[src/rtl/mul_div_result_buffer.sv]
// rtl/mul_div_result_buffer.sv - result collection FIFO for the FP multiply/divide core
//
// Captures each valid core result with its exception flags and operation tag.
// The results go into a show-ahead circular FIFO that a valid/ready consumer drains.
// The block also accumulates sticky exception flags and counts results lost to overflow.
//
// Ports:
//   clk, arst                      clock, asynchronous active-high reset
//   in_valid, R, sel               core result, valid strobe, operation tag (0 mul, 1 div)
//   io/dz/of/uf/i_flag             exception flags belonging to R
//   out_valid, out_ready           head handshake towards the consumer
//   out_R, out_flags, out_sel      head entry, flags ordered {io, dz, of, uf, i}
//   count, almost_full             occupancy and stall hint (count >= DEPTH-1)
//   sticky_flags, flags_clr        OR of all captured flags, and its clear
//   drop_cnt                       saturating count of results lost while full
module mul_div_result_buffer #(
    parameter int DEPTH = 4,
    parameter int W     = 32
) (
    input  logic                     clk,
    input  logic                     arst,
    input  logic                     in_valid,
    input  logic [W-1:0]             R,
    input  logic                     io_flag,
    input  logic                     dz_flag,
    input  logic                     of_flag,
    input  logic                     uf_flag,
    input  logic                     i_flag,
    input  logic                     sel,
    output logic                     out_valid,
    input  logic                     out_ready,
    output logic [W-1:0]             out_R,
    output logic [4:0]               out_flags,
    output logic                     out_sel,
    output logic [$clog2(DEPTH):0]   count,
    output logic                     almost_full,
    output logic [4:0]               sticky_flags,
    input  logic                     flags_clr,
    output logic [7:0]               drop_cnt
);

    localparam int AW = $clog2(DEPTH);
    localparam int CW = AW + 1;
    localparam logic [CW-1:0] C_DEPTH    = CW'(DEPTH);
    localparam logic [CW-1:0] C_DEPTH_M1 = CW'(DEPTH - 1);

    // Storage is deliberately left out of reset; only the pointers define validity.
    logic [W-1:0]    r_mem_R     [DEPTH];
    logic [4:0]      r_mem_flags [DEPTH];
    logic            r_mem_sel   [DEPTH];

    logic [AW-1:0]   r_wr_ptr;
    logic [AW-1:0]   r_rd_ptr;
    logic [CW-1:0]   r_count;
    logic [4:0]      r_sticky;
    logic [7:0]      r_drop_cnt;

    logic            w_pop;
    logic            w_push;
    logic            w_drop;
    logic [4:0]      w_in_flags;

    assign w_in_flags = {io_flag, dz_flag, of_flag, uf_flag, i_flag};
    assign w_pop      = out_valid && out_ready;
    // A pop in the same cycle frees the slot, so a full buffer can still accept.
    assign w_push     = in_valid && ((r_count < C_DEPTH) || w_pop);
    assign w_drop     = in_valid && !w_push;

    always_ff @(posedge clk) begin
        if (w_push) begin
            r_mem_R[r_wr_ptr]     <= R;
            r_mem_flags[r_wr_ptr] <= w_in_flags;
            r_mem_sel[r_wr_ptr]   <= sel;
        end
    end

    // The pointers are exactly AW bits wide and DEPTH is a power of two, so they wrap naturally.
    always_ff @(posedge clk or posedge arst) begin
        if (arst) begin
            r_wr_ptr <= '0;
            r_rd_ptr <= '0;
            r_count  <= '0;
        end else begin
            if (w_push) begin
                r_wr_ptr <= r_wr_ptr + 1'b1;
            end
            if (w_pop) begin
                r_rd_ptr <= r_rd_ptr + 1'b1;
            end
            if (w_push && !w_pop) begin
                r_count <= r_count + 1'b1;
            end else if (w_pop && !w_push) begin
                r_count <= r_count - 1'b1;
            end
        end
    end

    // A clear and a capture in the same cycle leave only the incoming flags.
    always_ff @(posedge clk or posedge arst) begin
        if (arst) begin
            r_sticky <= '0;
        end else if (flags_clr) begin
            r_sticky <= in_valid ? w_in_flags : 5'b00000;
        end else if (in_valid) begin
            r_sticky <= r_sticky | w_in_flags;
        end
    end

    always_ff @(posedge clk or posedge arst) begin
        if (arst) begin
            r_drop_cnt <= '0;
        end else if (w_drop && (r_drop_cnt != 8'hFF)) begin
            r_drop_cnt <= r_drop_cnt + 1'b1;
        end
    end

    assign out_valid    = (r_count != '0);
    assign out_R        = r_mem_R[r_rd_ptr];
    assign out_flags    = r_mem_flags[r_rd_ptr];
    assign out_sel      = r_mem_sel[r_rd_ptr];
    assign count        = r_count;
    // Asserts one entry early because the core needs one cycle to react to its enable.
    assign almost_full  = (r_count >= C_DEPTH_M1);
    assign sticky_flags = r_sticky;
    assign drop_cnt     = r_drop_cnt;

endmodule

[config.mk]
export PLATFORM = asap7
export DESIGN_NAME = mul_div_result_buffer
export DESIGN_NICKNAME = d
export VERILOG_FILES = /design/src/rtl/mul_div_result_buffer.sv
export SDC_FILE = /design/constraint.sdc
export NUM_CORES = 1
export LEC_CHECK = 0
export ABC_AREA = 0
export BUFFER_PORTS_ARGS = -buffer_cell BUFx3_ASAP7_75t_R
export CAP_MARGIN = 0
export CELL_PAD_IN_SITES_DETAIL_PLACEMENT = 0
export CELL_PAD_IN_SITES_GLOBAL_PLACEMENT = 1
export CORE_ASPECT_RATIO = 0.5
export CORE_MARGIN = 2
export CORE_UTILIZATION = 42
export CORNER = TC
export DETAILED_ROUTE_END_ITERATION = 7
export PLACE_DENSITY_LB_ADDON = 0.1
export SLEW_MARGIN = 0
export SYNTH_ARGS = -nofsm -noshare
export SYNTH_HDL_FRONTEND = slang
export SYNTH_SLANG_ARGS = --single-unit
[constraint.sdc]
# times in ps, capacitances in fF
create_clock -name clk -period 230 [get_ports clk]
set_input_delay 11.5 -clock clk [delete_from_list [all_inputs] [get_ports clk]]
set_output_delay 11.5 -clock clk [all_outputs]
set_load 5 [all_outputs]
==> results by group <==
Status
  – Outcome: finished with violations
  – Failing checks: negative setup slack

Finish
  – N_diodes: 0
  – Share of post-route cells with drive strength above 1: 48.8%
  – Final net count: approximately 1300
  – Syn-to-layout area delta: 45.2%
  – Commonest non-fill, non-tap cell in the layout: AO21x1
  – Most frequent cells in the layout: AO21x1, DFFHQNx1, BUFx2
  – Fill count: 1361

Logic synthesis
  – Asr flop ratio synth: a little under an eighth
  – Count of different cell masters after synthesis: 30
  – FF+latch count, synth: between 150 and 200
  – Part of the Yosys area used for sequential elements: 45.6%
  – Main synth FF type: DFFHQNx1
  – Mapped Cells: between 800 and 900
  – Avg Cell Area, Syn: about 0.13 um^2
  – Syn. warnings: 1
  – Synthesized cell area: about 110 um^2

STA
  – Setup total negative slack: -8960 ps
  – RSZ-0062 raised after global routing: yes
  – Max Clk Rate: around 3.2 GHz
  – Final hold violations: 0
  – Least-Margin Pin Slew: about 180 ps
  – Fin crit share: 137%
  – Clk_skew: about 6.8 ps
  – Relative max-transition margin: a little over two fifths
  – Final Max Slew Viols: 0
  – Final setup viols: 204
  – Clock period minus worst slack: roughly 320 ps
  – Final worst slack: -86.0 ps

Power and ir drop
  – Pwr dens: approximately 40000 nW/um^2
  – VDD IR max: 18200 uV
  – Static Leakage: 0.161 uW
  – Overall Power: 6710 uW

CTS
  – CTS sink cnt: about 170
  – CTS Buf Count: 17
  – Root Buffer: BUFx8
  – Worst-Skew Late Latency: between 70 and 80 ps
  – H-tree depth: 4
  – CTS tree: built
  – Clock Path Buffers: 2
  – Reg clk slew, reported paths: between 10 and 15 ps

Setup path
  – Reg2reg end: r_mem_R[0][3]
  – Worst path slowest cell: DFFASRHQNx1
  – FF-to-FF setup slack: -47 ps
  – Register-to-Register Path Depth: 8
  – Critical path startpoint: r_rd_ptr[0]
  – Startpoint Class: register
  – Largest stage delay on the critical path: between 60 and 70 ps
  – R2r startpoint: count[2]
  – Worst EP required: between 200 and 250 ps
  – Worst path cell trace: BUFx6f, BUFx6f, NAND2x1, OA211x2, AO21x2, BUFx3
  – Peak fanout along the critical path: 10
  – Setup Crit Path Kind: reg -> out
  – Worst Setup EP: out_R[2]
  – Most used cell, CP: BUFx6f
  – CP endpoint kind: output pin
  – Worst Path Arrival: about 300 ps

Floorplan
  – Die height: approximately 16 um
  – Core Area: roughly 260 um^2
  – Initial core utilization: between 40 and 50%
  – Die area: about 430 um^2
  – Die X: between 20 and 30 um
  – FP Rows: 42
  – # IOs: 99

Global route
  – First-pass GRT wire length: ~4.3 mm
  – Vias in the first global route: roughly 8100
  – Tot GR Track Use: under 10%
  – GRT overflow: 0
  – Largest net degree at the start of global routing: 27

Drt
  – WL per Instance: 2.14 um
  – Via-to-Cell Ratio: around 6.8
  – Remaining DRCs: 0
  – Initial drt markers: around 170
  – First-pass DRT Iterations: 4
  – Via Count: 8842
  – ANT nets after route: 0
  – Final wirelength: between 2 and 3 mm

Placed design
  – Routability Congestion: ~0.54
  – DP HPWL: 1.60 mm
  – Number of I/O port buffers: roughly 100

Run
  – Max cap viols: 0

Hold path
  – HP Class: in -> async
## state kept, by name, summed over array words and instances (netlist names)
name / count
r_wr_ptr: 2
count: 3
r_rd_ptr: 2
r_mem_R: 128
drop_cnt: 8
r_mem_flags: 20
sticky_flags: 5
r_mem_sel: 4
## routing by layer
metal / track usage (%) / up-vias / wire length [um]
M5: 1.99 / 0 / 93
M6: 0 / 0 / 0
M4: 2.82 / 83 / 203
M7: 0 / - / 0
M2: 19.3 / 4886 / 1210
M1: - / 3509 / -
M3: 15.1 / 364 / 1290
## synth_stat cells, types with 6 or more instances
| master | count | area [um^2] |
|---|---|---|
| AO21x1 | 232 | 20.3 |
| NOR2x1 | 191 | 16.7 |
| DFFHQNx1 | 152 | 44.3 |
| INVx1 | 99 | 4.33 |
| NAND2x1 | 41 | 3.59 |
| OA211x2 | 41 | 4.78 |
| BUFx2 | 28 | 2.04 |
| DFFASRHQNx1 | 20 | 7.58 |
| BUFx3 | 18 | 1.57 |
| OA21x2 | 8 | 0.816 |
| BUFx4f | 6 | 0.700 |
## metrics by stage
step | std cells | util [%] | hold WS, ps | instance area, um^2 | setup WS, ps
after floorplan | 908 | - | 18.9 | 116 | -46.4
after global placement | 1094 | 48.5 | 37.9 | 127 | -37.1
after detailed placement | 1094 | 48.5 | 38.0 | 127 | -42.5
after CTS | 1301 | 60.8 | 1.01 | 160 | -86.6
after global routing | 1308 | 62.9 | 3.18 | 165 | -97.6
final | 1308 | 62.9 | 3.58 | 165 | -86.0
## logic make-up (layout without fill, tap and decap cells)
group	after synthesis	after routing	synth area share, %
compound gates	293	293	24.1
xor+xnor	5	5	0.705
fa+ha+maj	1	1	0.179
buf+inv	162	475	9.37
flops	172	172	45.6
other cells	1	20	0.0385
simple gates	255	258	19.9
## worst max-delay path, delay by kind of cell, from the launching register on
| family | cells | cell delay [ps] |
|---|---|---|
| buffers and inverters | 3 | 80 |
| flip-flops | 1 | 65 |
| AO/OA/AOI/OAI | 2 | 62 |
| AND/OR/NAND/NOR | 1 | 10 |
## power by group
part           switching (uW)  leakage [uW]  internal [uW]  total (uW)
sequential                447        0.0385           1700        2150
clock                     364        0.0116            677        1040
combinational            1580         0.110           1940        3520
## layout make-up
| type | count | area (um^2) | area share [%] |
|---|---|---|---|
| repair buffers | 342 | 38.1 | 23.0 |
| inverters | 101 | 4.59 | 2.78 |
| tie cells | 20 | 0.875 | 0.530 |
| clock inverters | 1 | 0.0729 | 0.0441 |
| clock buffers | 31 | 7.57 | 4.58 |
| well taps | 84 | 2.45 | 1.48 |
| flip-flops and latches | 172 | 51.9 | 31.4 |
| multi-input cells | 557 | 59.7 | 36.1 |
## repair_timing
item                       CTS  global route
hold endpoints to repair   180             0
cloned                      33             0
hold buffers               128             0
setup buffers               15            10
pin swaps                   34            31
setup endpoints to repair  204           204
resized for setup          220            80
## worst min path at each step
stage	end	cells past startpoint
2_1_floorplan	sticky_flags[0]	1
3_3_place_gp	r_mem_R[3][4]	2
3_5_place_dp	r_mem_R[3][18]	2
4_1_cts	r_mem_R[0][4]	5
5_1_grt	r_mem_R[0][15]	5
6_report	sticky_flags[1]	4
Note: power is estimated with default switching activity, not from simulation.
